`config.mk`:
```
export PLATFORM = ihp-sg13g2
export DESIGN_NAME = etapa_id
export DESIGN_NICKNAME = d
export VERILOG_FILES = /design/src/rtl/vec_pkg.sv /design/src/rtl/banco_registros_vec.sv /design/src/rtl/etapa_id.sv
export SDC_FILE = /design/constraint.sdc
export NUM_CORES = 1
export LEC_CHECK = 0
export ABC_AREA = 1
export BUFFER_PORTS_ARGS = -buffer_cell sg13g2_buf_4
export CORE_MARGIN = 35
export CORE_UTILIZATION = 45
export DETAILED_ROUTE_END_ITERATION = 8
export PLACE_DENSITY_LB_ADDON = 0.1
export SLEW_MARGIN = 20
export SYNTH_ARGS = -nofsm -noshare
export SYNTH_HDL_FRONTEND = slang
export SYNTH_SLANG_ARGS = --single-unit
```
`constraint.sdc`:
```
create_clock -name clk -period 4.5 [get_ports clk]
set_clock_uncertainty 0.05 [all_clocks]
set_input_delay 0.225 -clock clk [delete_from_list [all_inputs] [get_ports clk]]
set_output_delay 0.225 -clock clk [all_outputs]
set_load 0.03 [all_outputs]
```
`src/rtl/vec_pkg.sv`:
```
// Shared definitions for the vector encryption processor decode stage:
// sizes, opcode encodings, instruction field positions and an opcode
// classification helper used by the decoder.
package vec_pkg;

   localparam int NREGS = 8;   // number of vector registers
   localparam int VW    = 32;  // register width: 4 lanes x 8 bits
   localparam int RW    = 3;   // register index width

   // Opcode encodings
   localparam logic [3:0] OP_NOP   = 4'd0;
   localparam logic [3:0] OP_VXOR  = 4'd1;
   localparam logic [3:0] OP_VSHL  = 4'd2;
   localparam logic [3:0] OP_VSHR  = 4'd3;
   localparam logic [3:0] OP_VROTL = 4'd4;
   localparam logic [3:0] OP_VROTR = 4'd5;
   localparam logic [3:0] OP_VADD  = 4'd6;
   localparam logic [3:0] OP_VSUB  = 4'd7;
   localparam logic [3:0] OP_VLD   = 4'd8;
   localparam logic [3:0] OP_VST   = 4'd9;
   localparam logic [3:0] OP_HALT  = 4'd15;

   // Instruction field bit positions
   localparam int OPC_HI = 13;
   localparam int OPC_LO = 10;
   localparam int RD_HI  = 9;
   localparam int RD_LO  = 7;
   localparam int RS1_HI = 6;
   localparam int RS1_LO = 4;
   localparam int RS2_HI = 3;
   localparam int RS2_LO = 1;
   localparam int IMM_HI = 6;
   localparam int IMM_LO = 0;

   // Register usage of one opcode
   typedef struct packed {
      logic reads_a;   // port A carries a real source operand
      logic reads_b;   // port B carries a real source operand
      logic writes;    // instruction produces a result in rd
      logic is_st;     // port A is addressed by the [9:7] field (store)
      logic is_halt;   // instruction stops the stage
   } dec_t;

   // Classify an opcode by the registers it reads and writes
   function automatic dec_t decode_class(input logic [3:0] opc);
      dec_t d;
      d = '{reads_a: 1'b0, reads_b: 1'b0, writes: 1'b0, is_st: 1'b0, is_halt: 1'b0};
      case (opc)
         OP_VXOR, OP_VADD, OP_VSUB: begin
            d.reads_a = 1'b1;
            d.reads_b = 1'b1;
            d.writes  = 1'b1;
         end
         OP_VSHL, OP_VSHR, OP_VROTL, OP_VROTR: begin
            d.reads_a = 1'b1;
            d.writes  = 1'b1;
         end
         OP_VLD: begin
            d.writes  = 1'b1;
         end
         OP_VST: begin
            d.reads_a = 1'b1;
            d.is_st   = 1'b1;
         end
         OP_HALT: begin
            d.is_halt = 1'b1;
         end
         default: begin
            // NOP and the unassigned encodings touch no registers
            d.reads_a = 1'b0;
         end
      endcase
      return d;
   endfunction

endpackage

```
`src/rtl/banco_registros_vec.sv`:
```
// 8 x VW vector register file: two combinational read ports, one write
// port. A write in progress is forwarded to the read ports in the same
// cycle so decode never sees a stale value.
module banco_registros_vec
   import vec_pkg::*;
(
   input  logic          clk,
   input  logic          reset,
   input  logic [RW-1:0] raddr_a,
   input  logic [RW-1:0] raddr_b,
   output logic [VW-1:0] rdata_a,
   output logic [VW-1:0] rdata_b,
   input  logic          we,
   input  logic [RW-1:0] waddr,
   input  logic [VW-1:0] wdata
);

   logic [VW-1:0] mem_r [NREGS];
   logic          byp_a_s;
   logic          byp_b_s;

   // Storage: clear every register on reset, otherwise apply write-back
   always_ff @(posedge clk) begin
      if (reset) begin
         for (int i = 0; i < NREGS; i++) begin
            mem_r[i] <= {VW{1'b0}};
         end
      end else if (we) begin
         mem_r[waddr] <= wdata;
      end
   end

   // Bypass detection: the port address matches the register being written
   always_comb begin
      byp_a_s = we && (waddr == raddr_a);
      byp_b_s = we && (waddr == raddr_b);
   end

   // Read port A with write-back forwarding
   always_comb begin
      if (byp_a_s) begin
         rdata_a = wdata;
      end else begin
         rdata_a = mem_r[raddr_a];
      end
   end

   // Read port B with write-back forwarding
   always_comb begin
      if (byp_b_s) begin
         rdata_b = wdata;
      end else begin
         rdata_b = mem_r[raddr_b];
      end
   end

endmodule

```
`src/rtl/etapa_id.sv`:
```
// Instruction-decode stage: splits the fetch word into fields, reads the
// operands, tracks pending destination writes in a busy scoreboard,
// raises stall on RAW/WAW hazards and registers the ID/EX bundle.
module etapa_id
   import vec_pkg::*;
(
   input  logic          clk,
   input  logic          reset,
   input  logic [13:0]   instruccion,
   input  logic          flush,
   input  logic          wb_we,
   input  logic [RW-1:0] wb_addr,
   input  logic [VW-1:0] wb_data,
   output logic          stall,
   output logic          halted,
   output logic          ex_valid,
   output logic [3:0]    ex_opcode,
   output logic [RW-1:0] ex_rd,
   output logic [VW-1:0] ex_op_a,
   output logic [VW-1:0] ex_op_b,
   output logic [6:0]    ex_imm
);

   // Decoded fields of the current word
   logic [3:0]       opcode_s;
   logic [RW-1:0]    rd_s;
   logic [RW-1:0]    rs1_s;
   logic [RW-1:0]    rs2_s;
   logic [6:0]       imm_s;
   dec_t             dec_s;
   logic [RW-1:0]    addr_a_s;

   // Operand data from the register file
   logic [VW-1:0]    rdata_a_s;
   logic [VW-1:0]    rdata_b_s;

   // Scoreboard and hazard logic
   logic [NREGS-1:0] busy_r;
   logic [NREGS-1:0] wb_clr_s;
   logic [NREGS-1:0] busy_clr_s;
   logic [NREGS-1:0] busy_set_s;
   logic             haz_a_s;
   logic             haz_b_s;
   logic             haz_rd_s;
   logic             stall_s;
   logic             issue_s;

   // Stage state and ID/EX register
   logic             halted_r;
   logic             ex_valid_r;
   logic [3:0]       ex_opcode_r;
   logic [RW-1:0]    ex_rd_r;
   logic [VW-1:0]    ex_op_a_r;
   logic [VW-1:0]    ex_op_b_r;
   logic [6:0]       ex_imm_r;

   // Field extraction and opcode classification
   always_comb begin
      opcode_s = instruccion[OPC_HI:OPC_LO];
      rd_s     = instruccion[RD_HI:RD_LO];
      rs1_s    = instruccion[RS1_HI:RS1_LO];
      rs2_s    = instruccion[RS2_HI:RS2_LO];
      imm_s    = instruccion[IMM_HI:IMM_LO];
      dec_s    = decode_class(opcode_s);
   end

   // Port A reads the [9:7] field for stores, rs1 for everything else
   always_comb begin
      if (dec_s.is_st) begin
         addr_a_s = rd_s;
      end else begin
         addr_a_s = rs1_s;
      end
   end

   banco_registros_vec u_banco (
      .clk     (clk),
      .reset   (reset),
      .raddr_a (addr_a_s),
      .raddr_b (rs2_s),
      .rdata_a (rdata_a_s),
      .rdata_b (rdata_b_s),
      .we      (wb_we),
      .waddr   (wb_addr),
      .wdata   (wb_data)
   );

   // One-hot mask of the register released by this cycle's write-back
   always_comb begin
      if (wb_we) begin
         wb_clr_s = {{(NREGS-1){1'b0}}, 1'b1} << wb_addr;
      end else begin
         wb_clr_s = {NREGS{1'b0}};
      end
   end

   // Busy view used for hazards: write-back releases before the check,
   // so a result arriving this cycle is consumed through the bypass
   always_comb begin
      busy_clr_s = busy_r & ~wb_clr_s;
   end

   // Hazard terms: busy sources (RAW) and busy destination (WAW)
   always_comb begin
      haz_a_s  = dec_s.reads_a && busy_clr_s[addr_a_s];
      haz_b_s  = dec_s.reads_b && busy_clr_s[rs2_s];
      haz_rd_s = dec_s.writes  && busy_clr_s[rd_s];
   end

   // Stall only for a live word; flush and halt both mask it
   always_comb begin
      if (flush || halted_r) begin
         stall_s = 1'b0;
      end else begin
         stall_s = haz_a_s || haz_b_s || haz_rd_s;
      end
   end

   // A word issues when it is live and free of hazards
   always_comb begin
      issue_s = !flush && !halted_r && !stall_s;
   end

   // Destination reservation for an issuing writer
   always_comb begin
      if (issue_s && dec_s.writes) begin
         busy_set_s = {{(NREGS-1){1'b0}}, 1'b1} << rd_s;
      end else begin
         busy_set_s = {NREGS{1'b0}};
      end
   end

   // Scoreboard update: release on write-back, reserve on issue (reserve wins)
   always_comb begin : sb_dummy
   end

   always_ff @(posedge clk) begin
      if (reset) begin
         busy_r <= {NREGS{1'b0}};
      end else begin
         busy_r <= busy_clr_s | busy_set_s;
      end
   end

   // Sticky halt flag, set once a HALT has issued
   always_ff @(posedge clk) begin
      if (reset) begin
         halted_r <= 1'b0;
      end else if (issue_s && dec_s.is_halt) begin
         halted_r <= 1'b1;
      end else begin
         halted_r <= halted_r;
      end
   end

   // ID/EX register: load on issue, otherwise bubble and hold the payload
   always_ff @(posedge clk) begin
      if (reset) begin
         ex_valid_r  <= 1'b0;
         ex_opcode_r <= 4'd0;
         ex_rd_r     <= {RW{1'b0}};
         ex_op_a_r   <= {VW{1'b0}};
         ex_op_b_r   <= {VW{1'b0}};
         ex_imm_r    <= 7'd0;
      end else if (issue_s) begin
         ex_valid_r  <= 1'b1;
         ex_opcode_r <= opcode_s;
         ex_rd_r     <= rd_s;
         ex_op_a_r   <= rdata_a_s;
         ex_op_b_r   <= rdata_b_s;
         ex_imm_r    <= imm_s;
      end else begin
         ex_valid_r  <= 1'b0;
      end
   end

   assign stall     = stall_s;
   assign halted    = halted_r;
   assign ex_valid  = ex_valid_r;
   assign ex_opcode = ex_opcode_r;
   assign ex_rd     = ex_rd_r;
   assign ex_op_a   = ex_op_a_r;
   assign ex_op_b   = ex_op_b_r;
   assign ex_imm    = ex_imm_r;

endmodule

```
`ihp-sg13g2_excerpts/config.mk`:
```
# From ihp-sg13g2/config.mk (excerpt)
# A value set with ?= is a default, which the design's own settings replace.
export DONT_USE_CELLS += \
sg13g2_lgcp_1 \
sg13g2_sighold \
sg13g2_slgcp_1 \
sg13g2_dfrbp_2
export CORE_MARGIN ?= 17.5
export PLACE_DENSITY ?= 0.65
export MIN_ROUTING_LAYER    ?= Metal2
export MAX_ROUTING_LAYER    ?= Metal5
```
`ihp-sg13g2_excerpts/tech.lef`:
```
# From ihp-sg13g2/lef/sg13g2_tech.lef (excerpt)
LAYER Metal2
  TYPE ROUTING ;
  DIRECTION VERTICAL ;
  PITCH 0.48 ;
  WIDTH 0.20 ;
END Metal2
LAYER Metal3
  TYPE ROUTING ;
  DIRECTION HORIZONTAL ;
  PITCH 0.42 ;
  WIDTH 0.20 ;
END Metal3
LAYER Metal4
  TYPE ROUTING ;
  DIRECTION VERTICAL ;
  PITCH 0.48 ;
  WIDTH 0.20 ;
END Metal4
LAYER Metal5
  TYPE ROUTING ;
  DIRECTION HORIZONTAL ;
  PITCH 0.42 ;
  WIDTH 0.20 ;
END Metal5
# From ihp-sg13g2/lef/sg13g2_stdcell.lef (excerpt)
SITE CoreSite
  CLASS CORE ;
  SIZE 0.48 BY 3.78 ;
END CoreSite
```
`ihp-sg13g2_excerpts/setRC.tcl`:
```
# From ihp-sg13g2/setRC.tcl (excerpt)
# kohm/um and pF/um, for estimates until the routed wires are extracted.
set_layer_rc -layer Metal2 -resistance 2.53519E-03 -capacitance 1.69121E-04
set_layer_rc -layer Metal3 -resistance 1.54329E-03 -capacitance 1.82832E-04
set_layer_rc -layer Metal4 -resistance 6.31424E-04 -capacitance 1.66454E-04
set_layer_rc -layer Metal5 -resistance 6.84051E-04 -capacitance 8.57431E-05
set_wire_rc -signal -resistance 2.07259E-03 -capacitance 1.73072E-04
set_wire_rc -clock -resistance 2.48603E-03 -capacitance 1.44812E-04
```
`ihp-sg13g2_excerpts/cells.lib`:
```
/* An excerpt, not the whole library; the values are those that the flow read. It holds, for a
   selection of cell families, the type with the most total area after synthesis of the first run.
   It also covers part of the worst setup path after layout of the first run. Delay tables are given
   for some arcs of that path, cut to the rows and columns near its slews and loads. Where several
   tables fit an arc's edges, the slowest sets its delay; tables that set no delay on this path are
   left out. Further tables are examples, with their first few index points only. Other cells,
   attributes and tables are omitted. */
/* ihp-sg13g2/lib/sg13g2_stdcell_typ_1p20V_25C.lib */
library (sg13g2_stdcell_typ_1p20V_25C) {
  delay_model : table_lookup;
  capacitive_load_unit (1,pf);
  leakage_power_unit : "1pW";
  time_unit : "1ns";
  voltage_unit : "1V";
  nom_temperature : 25;
  nom_voltage : 1.2;
  operating_conditions (sg13g2_stdcell_typ_1p20V_25C) {
    process : 1;
    temperature : 25;
    voltage : 1.2;
  }
  lu_table_template (TIMING_DELAY_7x7ds1) {
    variable_1 : input_net_transition;
    variable_2 : total_output_net_capacitance;
  }
  power_lut_template (passive_POWER_7x1ds1) {
    variable_1 : input_transition_time;
  }
  cell (sg13g2_buf_1) {
    area : 7.2576;
    cell_leakage_power : 110.317;
    pin (X) {
      direction : "output";
      function : "A";
      timing () {
        related_pin : "A";
        timing_sense : positive_unate;
        timing_type : combinational;
        cell_rise (TIMING_DELAY_7x7ds1) {
          index_1 ("0.0186, 0.0966, 0.174, 0.3294");
          index_2 ("0.0234, 0.039, 0.0648");
          values ( \
            "0.115315, 0.158891, 0.230819", \
            "0.149228, 0.192875, 0.26469", \
            "0.170779, 0.214343, 0.286279", \
            "0.202704, 0.246186, 0.317797" \
          );
        }
      }
    }
    pin (A) {
      direction : "input";
      capacitance : 0.00226339;
    }
  }
  cell (sg13g2_dfrbpq_1) {
    area : 48.9888;
    cell_leakage_power : 510.516;
    pin (Q) {
      direction : "output";
      function : "IQ";
    }
    pin (CLK) {
      direction : "input";
      capacitance : 0.00276968;
      internal_power () {
        rise_power (passive_POWER_7x1ds1) {
          index_1 ("0.0186, 0.0966");
          values ( \
            "0.0110468, 0.0106605" \
          );
        }
      }
    }
    pin (D) {
      direction : "input";
      capacitance : 0.00141962;
    }
    pin (RESET_B) {
      direction : "input";
      capacitance : 0.00508666;
    }
    ff (IQ,IQN) {
      clear : "RESET_B'";
      clocked_on : "CLK";
      next_state : "D";
    }
  }
  cell (sg13g2_inv_2) {
    area : 7.2576;
    pin (Y) {
      direction : "output";
      function : "!(A)";
      timing () {
        related_pin : "A";
        timing_sense : negative_unate;
        timing_type : combinational;
        cell_rise (TIMING_DELAY_7x7ds1) {
          index_1 ("0.0966, 0.174, 0.3294");
          index_2 ("0.001, 0.0468");
          values ( \
            "0.0336635, 0.126716", \
            "0.0413265, 0.160105", \
            "0.0504743, 0.212087" \
          );
        }
      }
    }
    pin (A) {
      direction : "input";
      capacitance : 0.00567488;
    }
  }
  cell (sg13g2_nand2_1) {
    area : 7.2576;
    cell_leakage_power : 81.2456;
    pin (Y) {
      direction : "output";
      function : "!(A*B)";
    }
    pin (A) {
      direction : "input";
      capacitance : 0.00288593;
    }
    pin (B) {
      direction : "input";
      capacitance : 0.00297812;
    }
  }
  cell (sg13g2_nand2b_1) {
    area : 9.072;
    pin (Y) {
      direction : "output";
      function : "!(!A_N*B)";
      timing () {
        related_pin : "B";
        timing_sense : negative_unate;
        timing_type : combinational;
        cell_rise (TIMING_DELAY_7x7ds1) {
          index_1 ("0.0186, 0.0966");
          index_2 ("0.001, 0.0234");
          values ( \
            "0.0261567, 0.0904872", \
            "0.0523392, 0.133828" \
          );
        }
      }
    }
    pin (A_N) {
      direction : "input";
      capacitance : 0.00224218;
    }
    pin (B) {
      direction : "input";
      capacitance : 0.00302537;
    }
  }
  cell (sg13g2_nand3_1) {
    area : 9.072;
    pin (Y) {
      direction : "output";
      function : "!(A*B*C)";
      timing () {
        related_pin : "A";
        timing_sense : negative_unate;
        timing_type : combinational;
        cell_rise (TIMING_DELAY_7x7ds1) {
          index_1 ("0.0186, 0.0966");
          index_2 ("0.001, 0.0234");
          values ( \
            "0.0256186, 0.0893872", \
            "0.0492942, 0.132368" \
          );
        }
      }
      timing () {
        related_pin : "B";
        timing_sense : negative_unate;
        timing_type : combinational;
        cell_fall (TIMING_DELAY_7x7ds1) {
          index_1 ("0.0186, 0.0966, 0.174");
          index_2 ("0.001, 0.0234, 0.039");
          values ( \
            "0.0533148, 0.188643, 0.281644", \
            "0.0793009, 0.223065, 0.316535", \
            "0.0964369, 0.254611, 0.349713" \
          );
        }
      }
    }
    pin (A) {
      direction : "input";
      capacitance : 0.00287977;
    }
    pin (B) {
      direction : "input";
      capacitance : 0.00300949;
    }
    pin (C) {
      direction : "input";
      capacitance : 0.00297917;
    }
  }
  cell (sg13g2_nor3_1) {
    area : 9.072;
    pin (Y) {
      direction : "output";
      function : "!(A+B+C)";
      timing () {
        related_pin : "C";
        timing_sense : negative_unate;
        timing_type : combinational;
        cell_rise (TIMING_DELAY_7x7ds1) {
          index_1 ("0.0186, 0.0966");
          index_2 ("0.001, 0.0234, 0.039");
          values ( \
            "0.05497, 0.255903, 0.392517", \
            "0.079928, 0.28532, 0.42247" \
          );
        }
      }
    }
    pin (A) {
      direction : "input";
      capacitance : 0.00301098;
    }
    pin (B) {
      direction : "input";
      capacitance : 0.00302226;
    }
    pin (C) {
      direction : "input";
      capacitance : 0.00289876;
    }
  }
  cell (sg13g2_o21ai_1) {
    area : 9.072;
    cell_leakage_power : 126.64;
    pin (Y) {
      direction : "output";
      function : "!((A1+A2)*B1)";
      timing () {
        related_pin : "B1";
        timing_sense : negative_unate;
        timing_type : combinational;
        when : "(!A1 * A2)";
        cell_fall (TIMING_DELAY_7x7ds1) {
          index_1 ("0.0186, 0.0966");
          index_2 ("0.0234, 0.039");
          values ( \
            "0.125421, 0.189685", \
            "0.164905, 0.230136" \
          );
        }
      }
    }
    pin (A1) {
      direction : "input";
      capacitance : 0.00337155;
    }
    pin (A2) {
      direction : "input";
      capacitance : 0.0033406;
    }
    pin (B1) {
      direction : "input";
      capacitance : 0.00320963;
    }
  }
}
```
[Word-level counts from Yosys, hierarchy flattened]
Memories as Yosys holds them, arrays and structs flattened. A register that Yosys moved wholly into a read port is not among the register bits.
Index checks and enable logic that the tools add are counted.
W data, S select, Z words.
Storage, ports and cells
  register bits: 24
  bits in writable memories: 256
  input bits: 53
  output and inout port bits: 81
  memories kept: 1
Memories
  u_banco.mem_r: depth 8, bits a word 32, read ports 2, clocked after memory_dff 2, wr ports 8, line banco_registros_vec.sv:18  | logic [VW-1:0] mem_r [NREGS];
Cells by class
  order comparisons: 3
  equal/unequal tests: 10
  shifts and indexed selects: 2
  multiplexer cells: 24
  bitwise logic cells: 3
  reduce and logical (&&, ||, !) cells: 17
Operator list (count)
  $mux W32: 1
  $reduce_or A32 Y1: 1
  $eq A4 B3 Y1 const B: 4
  $mux W1: 16
  $mux W8: 2
  $reduce_or A8 Y1: 2
  $shl A1 B3 Y8 const A: 2
  $eq A4 B4 Y1 const B: 3
  $lt A3 B4 Y1 const B: 3
  $bmux W1 S3: 3
  $and A8 B8 Y8: 1
  $eq A4 B2 Y1 const B: 2
  $not A8 Y8: 1
  $or A8 B8 Y8: 1
  $logic_and A1 B1 Y1: 7
  $mux W3: 2
  $eq A4 B1 Y1 const B: 1
  $logic_not A1 Y1: 3
  $logic_or A1 B1 Y1: 3
  $reduce_or A3 Y1: 1

[Depth between registers and ports, before layout]
Gate-level depths: netlist of the first run.
  word-level depth: 15
  mapped depth: 22
  gate-level depth less buffers: 17

[Cells and area by module]
A second synthesis of the first run with hierarchy kept.
Second synthesis, totals
  cells, all modules: 2939
  area, all modules: 39592.0 sq um
Modules (own cells, without submodules)
  banco_registros_vec: times used 1, cells each 2444, area each 31623.2 sq um, sequential area each 12541.1 sq um
  etapa_id: times used 1, cells each 495, area each 7968.8 sq um, sequential area each 4311.0 sq um

[Worst setup path after synthesis of the first run]
Ideal clock, no wire load.
  kind: input port to flip-flop
  start: in instruccion[11]
  end: reg ex_op_a_r[0] (netlist: ex_op_a[0]), read port of u_banco.mem_r
  setup time: 0.130 ns
  arrival: 1.468 ns
  path slack: 2.852 ns
  stages on the path: 20
  path buffers: 5
  cell sequence: nor2_2 inv_4 nor2_2 nand2_2 nand2_2 buf_8 inv_2 buf_8 nand3_1 nand3_1 nand2_1 nor2b_2 nor2_2 nand2_2 buf_8 inv_2 buf_8 buf_8 nor2_1 nor3_1
Between the ends
  longest elaborated chain between the ends: 11
  elaborated cells between the ends (all ways): 27
RTL lines
  start, declared: line etapa_id.sv:9  | input logic [13:0] instruccion,
  $eq A4 B4 Y1: line vec_pkg.sv:48  | case (opc)
  $mux W1: line vec_pkg.sv:48
  $mux W3: line etapa_id.sv:69  | if (dec_s.is_st) begin
  $bmux W1 S3: line etapa_id.sv:105  | haz_a_s = dec_s.reads_a && busy_clr_s[addr_a_s];
  $mux W1 (not written as such): line etapa_id.sv:105
  $logic_and A1 B1 Y1: line etapa_id.sv:105
  $logic_or A1 B1 Y1 (2 in a row): line etapa_id.sv:115  | stall_s = haz_a_s || haz_b_s || haz_rd_s;
  $mux W1: line etapa_id.sv:112  | if (flush || halted_r) begin
  $logic_not A1 Y1: line etapa_id.sv:121  | issue_s = !flush && !halted_r && !stall_s;
  $logic_and A1 B1 Y1: line etapa_id.sv:121
  end, declared: line etapa_id.sv:53  | logic [VW-1:0] ex_op_a_r;
Parallel ways exist; a longest one is shown, timed or not. The select of a mux whose other input is x is not followed.
A chain may end at the register's enable or synchronous reset.

[Worst setup path in the final report of the first run]
  start: in instruccion[11]
  end: reg ex_op_a_r[16] (netlist: ex_op_a[16]), read port of u_banco.mem_r
The elaborated chain is that of the path after synthesis.

[The excerpt's cells in the synthesized netlist of the first run]
Instances and area
  dfrbpq_1: count 344, area of all instances 16852.1 sq um
  nand2_1: count 720, area of all instances 5225.5 sq um
  o21ai_1: count 382, area of all instances 3465.5 sq um
  nand3_1: count 218, area of all instances 1977.7 sq um
  buf_1: count 191, area of all instances 1386.2 sq um
  nor3_1: count 52, area of all instances 471.7 sq um
  nand2b_1: count 34, area of all instances 308.4 sq um
  inv_2: count 6, area of all instances 43.5 sq um
  other types (17): count 758, area of all instances 6289.9 sq um
  all cells: count 2705, area of all instances 36020.7 sq um

[Slew, load and delay along the final worst setup path of the first run]
With extracted wires. A load is pins plus wire; the timer also models wire resistance, so a delay can differ from the table's value at that load.
Launch
  kind: input port to flip-flop
  arrival at the input port: 0.2250 ns
Arc by arc
  buf_4: timing arc A->X, transitions fall->fall, wire delay to the input 0.0001 ns, slew at the input 0.0001 ns, load 0.0152 pF, cell delay 0.0633 ns, arrival at the output 0.2884 ns
  nor2_2: timing arc A->Y, transitions fall->rise, wire delay to the input 0.0001 ns, slew at the input 0.0254 ns, load 0.0346 pF, cell delay 0.1411 ns, arrival at the output 0.4296 ns
  nand2_2: timing arc B->Y, transitions rise->fall, wire delay to the input 0.0008 ns, slew at the input 0.1557 ns, load 0.0174 pF, cell delay 0.1128 ns, arrival at the output 0.5432 ns
  nand2b_1: timing arc B->Y, transitions fall->rise, wire delay to the input 0.0002 ns, slew at the input 0.0752 ns, load 0.0102 pF, cell delay 0.0765 ns, arrival at the output 0.6198 ns
  nand2_2: timing arc B->Y, transitions rise->fall, wire delay to the input 0.0001 ns, slew at the input 0.0626 ns, load 0.0358 pF, cell delay 0.1275 ns, arrival at the output 0.7474 ns
  inv_2: timing arc A->Y, transitions fall->rise, wire delay to the input 0.0011 ns, slew at the input 0.1175 ns, load 0.0125 pF, cell delay 0.0608 ns, arrival at the output 0.8093 ns
  buf_1: timing arc A->X, transitions rise->rise, wire delay to the input 0.0000 ns, slew at the input 0.0479 ns, load 0.0413 pF, cell delay 0.1774 ns, arrival at the output 0.9867 ns
  buf_1: timing arc A->X, transitions rise->rise, wire delay to the input 0.0013 ns, slew at the input 0.1733 ns, load 0.0500 pF, cell delay 0.2436 ns, arrival at the output 1.2315 ns
  buf_1: timing arc A->X, transitions rise->rise, wire delay to the input 0.0018 ns, slew at the input 0.2087 ns, load 0.0326 pF, cell delay 0.2034 ns, arrival at the output 1.4368 ns
  buf_1: timing arc A->X, transitions rise->rise, wire delay to the input 0.0005 ns, slew at the input 0.1394 ns, load 0.0390 pF, cell delay 0.2044 ns, arrival at the output 1.6416 ns
  buf_1: timing arc A->X, transitions rise->rise, wire delay to the input 0.0005 ns, slew at the input 0.1644 ns, load 0.0339 pF, cell delay 0.1974 ns, arrival at the output 1.8395 ns
  nand2_1: timing arc A->Y, transitions rise->fall, wire delay to the input 0.0002 ns, slew at the input 0.1443 ns, load 0.0032 pF, cell delay 0.0731 ns, arrival at the output 1.9128 ns
  nand3_1: timing arc A->Y, transitions fall->rise, wire delay to the input 0.0000 ns, slew at the input 0.0521 ns, load 0.0037 pF, cell delay 0.0445 ns, arrival at the output 1.9573 ns
  nand3_1: timing arc B->Y, transitions rise->fall, wire delay to the input 0.0000 ns, slew at the input 0.0594 ns, load 0.0050 pF, cell delay 0.0919 ns, arrival at the output 2.0492 ns
  nand3_1: timing arc B->Y, transitions fall->rise, wire delay to the input 0.0000 ns, slew at the input 0.0712 ns, load 0.0045 pF, cell delay 0.0597 ns, arrival at the output 2.1089 ns
  o21ai_1: timing arc B1->Y, transitions rise->fall, wire delay to the input 0.0000 ns, slew at the input 0.0523 ns, load 0.0306 pF, cell delay 0.1716 ns, arrival at the output 2.2805 ns
  nor2b_1: timing arc B_N->Y, transitions fall->fall, wire delay to the input 0.0013 ns, slew at the input 0.1923 ns, load 0.0034 pF, cell delay 0.1225 ns, arrival at the output 2.4044 ns
  nor3_1: timing arc C->Y, transitions fall->rise, wire delay to the input 0.0000 ns, slew at the input 0.0312 ns, load 0.0025 pF, cell delay 0.0725 ns, arrival at the output 2.4769 ns
At the end point
  arrival: 2.4769 ns
  required time: 4.5994 ns
  path slack: 2.1225 ns

==> flow_summary_export.csv, run 1 <==
group,metric,value,unit
synthesis,ys_types,25,
synthesis,avgSynthCellArea,13.3,um^2
synthesis,netlist_top_cells_count,"nand2_1, o21ai_1, dfrbpq_1",
synthesis,netlist.area_leader.share,0.468,
synthesis,synth_ff_type,"dfrbpq_1",
sta,setup_tns,0,ns
synthesis,post-synth-top-count-cell,"nand2_1",
route,routed_wl,99100,um
clock_network,cts_resized,0,
sta,setup_viol_count_final,0,
clock_network,cts_root_buf,"buf_16",
global_route,grt_pass1_wl,146000,um
route,dr.pass1.iters,7,
global_route,grt.total_usage,0.100,
route,wl_per_cell,30.4,um
layout,final_nets,3316,
sta,drv_fanout,0,
synthesis,seq_area_frac_synth,0.468,
clock_network,cts_htree_levels,3,
status,status,"finished, final reports clean",
clock_network,clk_latency,0.29,ns
floorplanning,die_h,353,um
floorplanning,tap_cells,0,
floorplanning,dieWidth,353,um
global_route,antenna_found_initial,0,
floorplanning,ios,134,
power_and_ir_drop,peakVddDrop,6.38,mV
setup_path,crit_chain,"buf_4, nor2_2, nand2_2, nand2b_1, nand2_2, inv_2, buf_1, buf_1, buf_1, buf_1, buf_1, nand2_1, nand3_1, nand3_1, nand3_1, o21ai_1, nor2b_1, nor3_1",
layout,drive_above_1_share,0.0747,
setup_path,worstPathMaxFanout,8,
sta,fmax,421,MHz
power_and_ir_drop,fin_total_pwr,0.00798,W
floorplanning,start_util,0.456,
min_path,hold_class,"primary input to flop",
place,port_buffers,133,
global_route,overflow,0,
clock_network,clk_pin_slew,0.03,ns
layout,n_antenna_cell,0,
power_and_ir_drop,p_per_area,186,nW/um^2
power_and_ir_drop,leakagePower,2450,nW
synthesis,synth_area_leaders,"dfrbpq_1, nand2_1, o21ai_1, nand3_1, buf_1",
route,vias,19700,
synthesis,synth_seq_cells,344,
synthesis,synth_area,36000,um^2
layout,area_delta_synth_final,19.0,%
clock_network,post_cts.repair.setup_buffers,0,
setup_path,end_kind,"flop",
job,cap_viol_max_count,0,
sta,rsz0062_at_grt,"no",
synthesis,ys_warn_count,1,
sta,holdWs,0.0716,ns
setup_path,max_stage_delay,0.24,ns
setup_path,slowest_stage,"buf_1",
clock_network,cts_tree,"done",
route,vias_per_cell,6.04,
floorplanning,core_area,79100,um^2
global_route,grt_max_degree,9,
route,drc,0,
setup_path,start_kind,"primary input",
setup_path,crit_arrival,2.48,ns
sta,finalHoldViolations,0,
sta,fin_crit,2.38,ns
place,gp_congestion,0.513,
route,drt-metal2-wl,50700,um
route,drtIter0Drc,1545,
setup_path,cp.required,4.60,ns
global_route,grt_pass1_vias,19200,
synthesis,syn_inst,2705,
clock_network,cts_made_buffers,52,
setup_path,crit_top_cell,"buf_1",
route,antenna_left,0,
clock_network,cts_hold_buf,0,
sta,max-slew-margin-rel,0.753,
sta,timing.final.crit_share,0.528,
synthesis,yosysTopAreaCell,"dfrbpq_1",
sta,worst_pin_slew,0.620,ns
clock_network,clockBufferDepth,3,
floorplanning,std_cell_rows,74,
sta,drv_slew,0,
floorplanning,dieArea,125000,um^2
place,dpl.hpwl,78000,um
setup_path,path_class,"primary input to flop",
clock_network,clock-sinks,344,
route,wl_metal3,42300,um
route,wl_metal4,6010,um
## cell usage in the layout (no fill, tap or decap), types with 57 or more instances in the layout
cell | netlist | layout
nand2_1 | 720 | 720
o21ai_1 | 382 | 382
dfrbpq_1 | 344 | 344
tiehi | 1 | 344
buf_1 | 191 | 273
inv_1 | 247 | 247
nand3_1 | 218 | 218
nor2_1 | 149 | 149
a21oi_1 | 133 | 133
buf_4 | 8 | 133
a22oi_1 | 64 | 64
buf_16 | 0 | 57
## worst paths after layout
| kind | startpoint | end | slack [ns] | depth (start not counted) |
|---|---|---|---|---|
| hold reg to reg | ex_op_b[5] | ex_op_b[5] | 0.25 | 2 |
| setup / recovery | instruccion[11] | ex_op_a[16] | 2.12 | 18 |
| hold / removal | wb_data[20] | u_banco.mem_r[2][20] | 0.07 | 3 |
| setup reg to reg | busy_r[1] | ex_op_a[8] | 2.47 | 15 |
## layout make-up
cell class                      count  area, um^2
Fill cell                        4634       36200
Sequential cell                   344       16900
Multi-Input combinational cell   1858       15600
Timing Repair Buffer              409        3940
Clock buffer                       57        2590
Tie cell                          344        2500
Inverter                          254        1400
## stage by stage
step                      instances   util  cell area, um^2  worst slack (ns)
after global placement         3209  0.509            40300              1.92
after CTS                      3266  0.542            42900              2.18
final                          3266  0.542            42900              2.12
after detailed placement       3209  0.509            40300              1.85
after floorplan                3048      -            38500              2.85
after global routing           3266  0.542            42900              1.95
## per-layer routing
layer,share of wire,vias to the layer above,track usage
Metal1,-,9785,-
Metal2,0.51,9139,0.251
Metal3,0.43,787,0.155
Metal4,0.061,10,0.00499
Metal5,0.00071,-,0
## worst max-delay path, delay by kind of cell
kind	cells	cell delay [ns]
AO/OA/AOI/OAI	1	0.17
AND/OR/NAND/NOR	10	0.91
buffers and inverters	7	1.14
## cells by family after synthesis
kind of cell | Yosys count | synth area share
compound gates | 592 | 0.154
simple gates | 1261 | 0.276
other cells | 1 | 0.000201
xor+xnor | 5 | 0.00201
flops | 344 | 0.468
buf+inv | 502 | 0.0993
## report_power, final
group / internal (W) / switching [W]
clock network: 0.00184 / 0.000970
registers: 0.00429 / 0.0000452
logic: 0.000260 / 0.000567
total: 0.00639 / 0.00158
## sequential cells by signal, indices dropped and copies added, names as in the netlist, 3 cells and up
signal,cells
busy_r,8
ex_imm,7
ex_op_a,32
ex_op_b,32
ex_opcode,4
ex_rd,3
u_banco.mem_r,256
Note: power is estimated with default switching activity, not from simulation.
==> inputs of run 2 (changes only) <==
==> constraint.sdc (replaced) <==
create_clock -name clk -period 2.3 [get_ports clk]
set_clock_uncertainty 0.05 [all_clocks]
set_input_delay 0.115 -clock clk [delete_from_list [all_inputs] [get_ports clk]]
set_output_delay 0.115 -clock clk [all_outputs]
set_load 0.03 [all_outputs]
==> run 2 against run 1 <==
  * Register-to-register slack lost 2.1 ns
  * Utilization grew 1.6 points
  * Setup slack lost 2.0 ns
  * Clock power grew 96%
  * Combinational power grew 110%
  * Worst hold slack lost 0.012 ns
  * Sequential share of layout area shrank 1.1 points
  * Final area grew 3.0%
  * First-iteration DRC count shrank 6.9%
  * Non-clock buffer count grew 93
  * Critical endpoint is now ex_op_a[19]
  * Largest power group unchanged
==> flow_summary_export.csv, run 2 (same netlist as run 1, synthesis figures left out) <==
group,metric,value,unit
route,dr.pass1.iters,5,
power_and_ir_drop,p_per_area,356,nW/um^2
route,drtIter0Drc,1438,
route,wl_metal4,6670,um
power_and_ir_drop,leakagePower,2400,nW
sta,fin_crit,2.19,ns
sta,finalHoldViolations,0,
sta,drv_fanout,0,
floorplanning,tap_cells,0,
floorplanning,dieWidth,353,um
place,dpl.hpwl,79800,um
route,vias_per_cell,5.98,
sta,max-slew-margin-rel,0.748,
place,port_buffers,133,
clock_network,clk_latency,0.29,ns
global_route,antenna_found_initial,0,
layout,largest_register_ffs,256,
place,dp_cells,3260,
sta,timing.final.crit_share,0.952,
setup_path,path_class,"primary input to flop",
route,vias,20100,
min_path,hold_class,"primary input to flop",
setup_path,crit_top_cell,"buf_2",
clock_network,clockBufferDepth,3,
sta,drv_slew,0,
global_route,grt.total_usage,0.103,
layout,final_nets,3409,
global_route,overflow,0,
route,routed_wl,102000,um
layout,drive_above_1_share,0.0911,
sta,setup_viol_count_final,0,
layout,stdcell_count,3360,
setup_path,start_kind,"primary input",
layout,final_common_cell,"nand2_1",
setup_path,crit_chain,"dlygate4sd3_1, buf_4, nand2_2, inv_1, nand2_2, nand2b_1, nand2_2, inv_2, buf_2, buf_2, buf_2, buf_2, nand2_1, nand3_1, nand3_1, nand3_1, o21ai_1, nor2b_1, nor3_1",
clock_network,clock-sinks,344,
floorplanning,dieArea,125000,um^2
setup_path,worstPathMaxFanout,8,
sta,fmax,457,MHz
sta,rsz0062_at_grt,"no",
clock_network,cts_htree_levels,3,
floorplanning,die_h,353,um
clock_network,cts_tree,"done",
setup_path,slowest_stage,"dlygate4sd3_1",
floorplanning,core_area,79100,um^2
layout,final_cell_mix,"nand2_1, o21ai_1, dfrbpq_1, tiehi, buf_1",
layout,regMostFlops,"u_banco.mem_r",
setup_path,max_stage_delay,0.36,ns
floorplanning,start_util,0.456,
power_and_ir_drop,peakVddDrop,20.3,mV
clock_network,cts_made_buffers,52,
setup_path,end_kind,"flop",
place,gp_congestion,0.519,
sta,worst_pin_slew,0.632,ns
job,cap_viol_max_count,0,
route,wl_per_cell,30.3,um
global_route,grt_max_degree,9,
floorplanning,std_cell_rows,74,
setup_path,cp.required,2.40,ns
setup_path,crit_arrival,2.29,ns
route,wl_metal3,43800,um
route,antenna_left,0,
clock_network,clk_pin_slew,0.03,ns
route,drc,0,
layout,area_delta_synth_final,22.5,%
floorplanning,ios,134,
sta,setup_tns,0,ns
global_route,grt_pass1_vias,19600,
status,status,"finished, final reports clean",
global_route,grt_pass1_wl,150000,um
clock_network,cts_root_buf,"buf_16",
route,drt-metal2-wl,51200,um
[run 2: cell types whose count changed in the layout (fill, tap and decap cells not counted), moves of 2 or more]
| cell | before | now |
|---|---|---|
| nand2_2 | 34 | 36 |
| inv_2 | 6 | 4 |
| inv_4 | 1 | 3 |
| buf_2 | 3 | 49 |
| buf_8 | 0 | 4 |
| nand2_1 | 720 | 718 |
| buf_1 | 273 | 266 |
| buf_4 | 133 | 142 |
| dlygate4sd3_1 | 0 | 41 |
[run 2: layout make-up]
| cell class | count | area (um^2) |
|---|---|---|
| diodes | 1 | 5.44 |
| clock buffers | 57 | 2590 |
| fillers | 4539 | 34900 |
| inverters | 254 | 1410 |
| multi-input cells | 1858 | 15600 |
| flip-flops and latches | 344 | 16900 |
| tie cells | 344 | 2500 |
| repair buffers | 502 | 5200 |
[run 2: stage by stage]
stage	util	total power (W)	hold slack [ns]	setup WS, ns	area (um^2)
after global placement	0.516	0.0102	0.241	0.172	40800
final	0.558	0.0157	0.0595	0.111	44100
after detailed placement	0.516	0.0102	0.246	0.112	40800
after floorplan	-	0.00953	0.188	0.762	38500
after global routing	0.558	0.0161	0.0371	0.00136	44100
after CTS	0.557	0.0157	0.00173	0.0109	44100
[run 2: critical path, delay by kind of cell]
kind,cells,cell delay [ns]
simple gates,10,0.82
buf+inv,8,1.24
compound gates,1,0.10
[run 2: report_power, final]
group	internal, W	total, W	switching, W
combinational	0.000579	0.00171	0.00113
sequential	0.00840	0.00849	0.0000957
clock	0.00360	0.00552	0.00191
total	0.0126	0.0157	0.00314
[run 2: repair_timing]
action	4_1_cts	5_1_grt
hold endpoints to repair	190	0
resized for setup	0	19
hold buffers	41	0
setup buffers	0	1
setup endpoints to repair	0	26
[run 2: worst paths after layout]
kind,endpoint,from,cells after the start,slack [ns]
worst max-delay path,ex_op_a[19],instruccion[10],19,0.11
worst min-delay path,ex_imm[3],instruccion[3],3,0.06
worst max register to register,ex_imm[2],busy_r[4],13,0.42
worst min register to register,ex_op_b[10],ex_op_b[10],2,0.25
[run 2: layer usage]
| metal | share of wire | track usage | vias up |
|---|---|---|---|
| Metal1 | - | - | 9961 |
| Metal3 | 0.43 | 0.162 | 801 |
| Metal5 | 0.0014 | 0.000378 | - |
| Metal4 | 0.066 | 0.00798 | 14 |
| Metal2 | 0.50 | 0.253 | 9307 |
==> inputs of run 3 (changes only) <==
--- a/config.mk
+++ b/config.mk
@@ -5,7 +5,6 @@
 export SDC_FILE = /design/constraint.sdc
 export NUM_CORES = 1
 export LEC_CHECK = 0
-export ABC_AREA = 1
 export BUFFER_PORTS_ARGS = -buffer_cell sg13g2_buf_4
 export CORE_MARGIN = 35
 export CORE_UTILIZATION = 45
==> run 3 against run 2 <==
  * Synthesized area up 22%
  * Routed wire length up 19%
  * Highest routed layer unchanged
  * Register-to-register slack better by 0.06 ns
  * Combinational power down 2%
  * Maximum frequency down 2.0%
  * Final cell count up 8.2%
  * Synthesized cell count up 8.4%
  * Sequential share of layout area down 5.7 points
  * Largest power group unchanged
  * Non-clock buffer count up 177
  * Via count up 20%
  * Utilization down 1.4 points
  * Count of clock-buffer cells in the layout unchanged
==> flow_summary_export.csv, run 3 <==
group,metric,value,unit
status,status,"finished, final reports clean",
route,wl_per_cell,33.4,um
floorplanning,core_area,95500,um^2
route,drt-metal2-wl,56100,um
sta,worst_pin_slew,0.527,ns
sta,holdWs,0.0739,ns
sta,fmax,448,MHz
sta,worst_slack,0.0670,ns
layout,final_cell_mix,"nand2_1, buf_1, dfrbpq_1, tiehi, a21oi_1",
power_and_ir_drop,p_clk_frac,0.355,
power_and_ir_drop,switching_power,0.00296,W
clock_network,cts_root_buf,"buf_16",
synthesis,ys_warn_count,1,
setup_path,path_class,"primary input to flop",
synthesis,synth-xor-area-share,0.00132,
route,dr.pass1.iters,5,
layout,final_common_cell,"nand2_1",
place,post-place-ws,0.0227,ns
global_route,grt_pass1_vias,23200,
route,drtIter0Drc,1746,
setup_path,end_kind,"flop",
floorplanning,tap_cells,0,
sta,max-slew-margin-rel,0.790,
clock_network,clock-sinks,344,
sta,finalHoldViolations,0,
synthesis,synth_area_leaders,"dfrbpq_1, nand2_1, mux4_1, a21oi_1, nand4_1",
place,gp_congestion,0.521,
floorplanning,dieWidth,382,um
route,wl_metal3,57400,um
layout,fillCellCount,5419,
power_and_ir_drop,swShare,0.190,
synthesis,yosysTopAreaCell,"dfrbpq_1",
clock_network,clockBufferDepth,3,
setup_path,crit_arrival,2.36,ns
route,vias_per_cell,6.62,
layout,seq_area,16900,um^2
synthesis,synthMuxAreaShare,0.118,
clock_network,cts_htree_levels,3,
floorplanning,ios,134,
global_route,grt.total_usage,0.104,
sta,timing.final.crit_share,0.971,
setup_path,start_kind,"primary input",
route,antenna_left,0,
place,dp_cells,3561,
synthesis,post-synth-top-count-cell,"nand2_1",
floorplanning,std_cell_rows,81,
synthesis,synth_compound_area_frac,0.115,
place,port_buffers,133,
sta,drv_fanout,0,
clock_network,cts_made_buffers,52,
setup_path,cp.required,2.42,ns
layout,largest_register_ffs,256,
synthesis,synth_area,43900,um^2
layout,multi_input_area,23500,um^2
floorplanning,start_util,0.459,
layout,n_antenna_cell,0,
global_route,antenna_found_initial,0,
layout,stdcell_count,3634,
clock_network,clk_pin_slew,0.02,ns
route,routed_wl,121000,um
synthesis,avgSynthCellArea,15.0,um^2
sta,setup_viol_count_final,0,
layout,final_nets,3684,
floorplanning,dieArea,146000,um^2
layout,postLayoutCellArea,51900,um^2
min_path,hold_class,"primary input to flop",
floorplanning,die_h,382,um
synthesis,synth_comb_area_leader,"simple AND/OR/NAND/NOR gates",
synthesis,seq_area_frac_synth,0.384,
power_and_ir_drop,p_per_area,300,nW/um^2
global_route,grt_max_degree,9,
synthesis,netlist.area_leader.share,0.384,
power_and_ir_drop,internal-power,0.0126,W
layout,regMostFlops,"u_banco.mem_r",
route,vias,24100,
power_and_ir_drop,power_frac_comb,0.108,
power_and_ir_drop,leakagePower,2980,nW
synthesis,syn_inst,2932,
synthesis,ys_types,33,
layout,area_delta_synth_final,18.3,%
place,dpl.hpwl,95300,um
clock_network,clk_latency,0.29,ns
sta,fin_crit,2.23,ns
place,placed_cell_area,49100,um^2
synthesis,yosys.area_share.simple,0.302,
sta,rsz0062_at_grt,"no",
layout,drive_above_1_share,0.0748,
synthesis,synth_ff_type,"dfrbpq_1",
route,wl_metal4,7550,um
job,cap_viol_max_count,0,
route,drc,0,
global_route,grt_pass1_wl,178000,um
global_route,overflow,0,
clock_network,cts_tree,"done",
power_and_ir_drop,peakVddDrop,27.1,mV
power_and_ir_drop,p_seq_frac,0.537,
setup_path,worstPathMaxFanout,8,
sta,drv_slew,0,
synthesis,netlist_top_cells_count,"nand2_1, dfrbpq_1, a21oi_1",
synthesis,synth_seq_cells,344,
sta,setup_tns,0,ns
[run 3: path summary, 6_finish.rpt]
check | start | cells past startpoint | to | slack (ns)
hold reg to reg | u_banco.mem_r[3][0] | 2 | u_banco.mem_r[3][0] | 0.27
hold / removal | instruccion[12] | 3 | ex_opcode[2] | 0.07
setup / recovery | instruccion[10] | 13 | ex_op_a[24] | 0.07
setup reg to reg | busy_r[6] | 8 | ex_op_b[30] | 0.48
[run 3: logic make-up (layout without fill, tap and decap cells)]
family | after synthesis | in the layout
DFF | 344 | 344
other | 1 | 344
AOI/OAI and AO/OA | 522 | 522
and+or+nand+nor | 1499 | 1499
muxes | 179 | 179
xor gates and xnor gates | 4 | 4
buffers and inverters | 383 | 742
[run 3: metrics by stage]
| stage | total power [W] | utilization |
|---|---|---|
| floorplan | 0.00958 | - |
| global placement | 0.0100 | 0.514 |
| detailed placement | 0.0101 | 0.514 |
| CTS | 0.0156 | 0.543 |
| global route | 0.0159 | 0.544 |
| finish | 0.0156 | 0.544 |
[run 3: area by class of cell]
class	instances	area share
tie cells	344	0.0481
clock buffers	57	0.0498
flip-flops and latches	344	0.324
repair buffers	679	0.124
multi-input cells	2204	0.453
inverters	6	0.000629
[run 3: power by group through the flow]
stage	Combinational (W)	Clock (W)	Sequential [W]
6_report	0.00167	0.00553	0.00837
5_1_grt	0.00180	0.00577	0.00838
3_3_place_gp	0.00161	0	0.00843
4_1_cts	0.00165	0.00555	0.00837
2_1_floorplan	0.00114	0	0.00844
3_5_place_dp	0.00163	0	0.00843
[run 3: layer usage]
metal | vias to the layer above | part of all wire | global-route usage
Metal1 | 11800 | - | -
Metal3 | 1048 | 0.47 | 0.178
Metal4 | 20 | 0.062 | 0.00707
Metal5 | - | 0.0024 | 0.000529
Metal2 | 11200 | 0.46 | 0.236
[run 3: critical path, cell delays in order]
cell           delay (ns)
dlygate4sd3_1        0.35
buf_4                0.10
and2_1               0.20
buf_4                0.20
buf_1                0.24
buf_1                0.20
buf_1                0.17
nand4_1              0.15
nand3b_1             0.09
mux4_1               0.18
a21oi_1              0.04
nor3_1               0.18
mux2_1               0.15
[run 3: timing repair]
item / 4_1_cts / 5_1_grt
hold buffers: 14 / 0
setup endpoints to repair: 0 / 10
gates resized for setup: 0 / 3
setup buffers: 0 / 2
hold endpoints to repair: 29 / 0
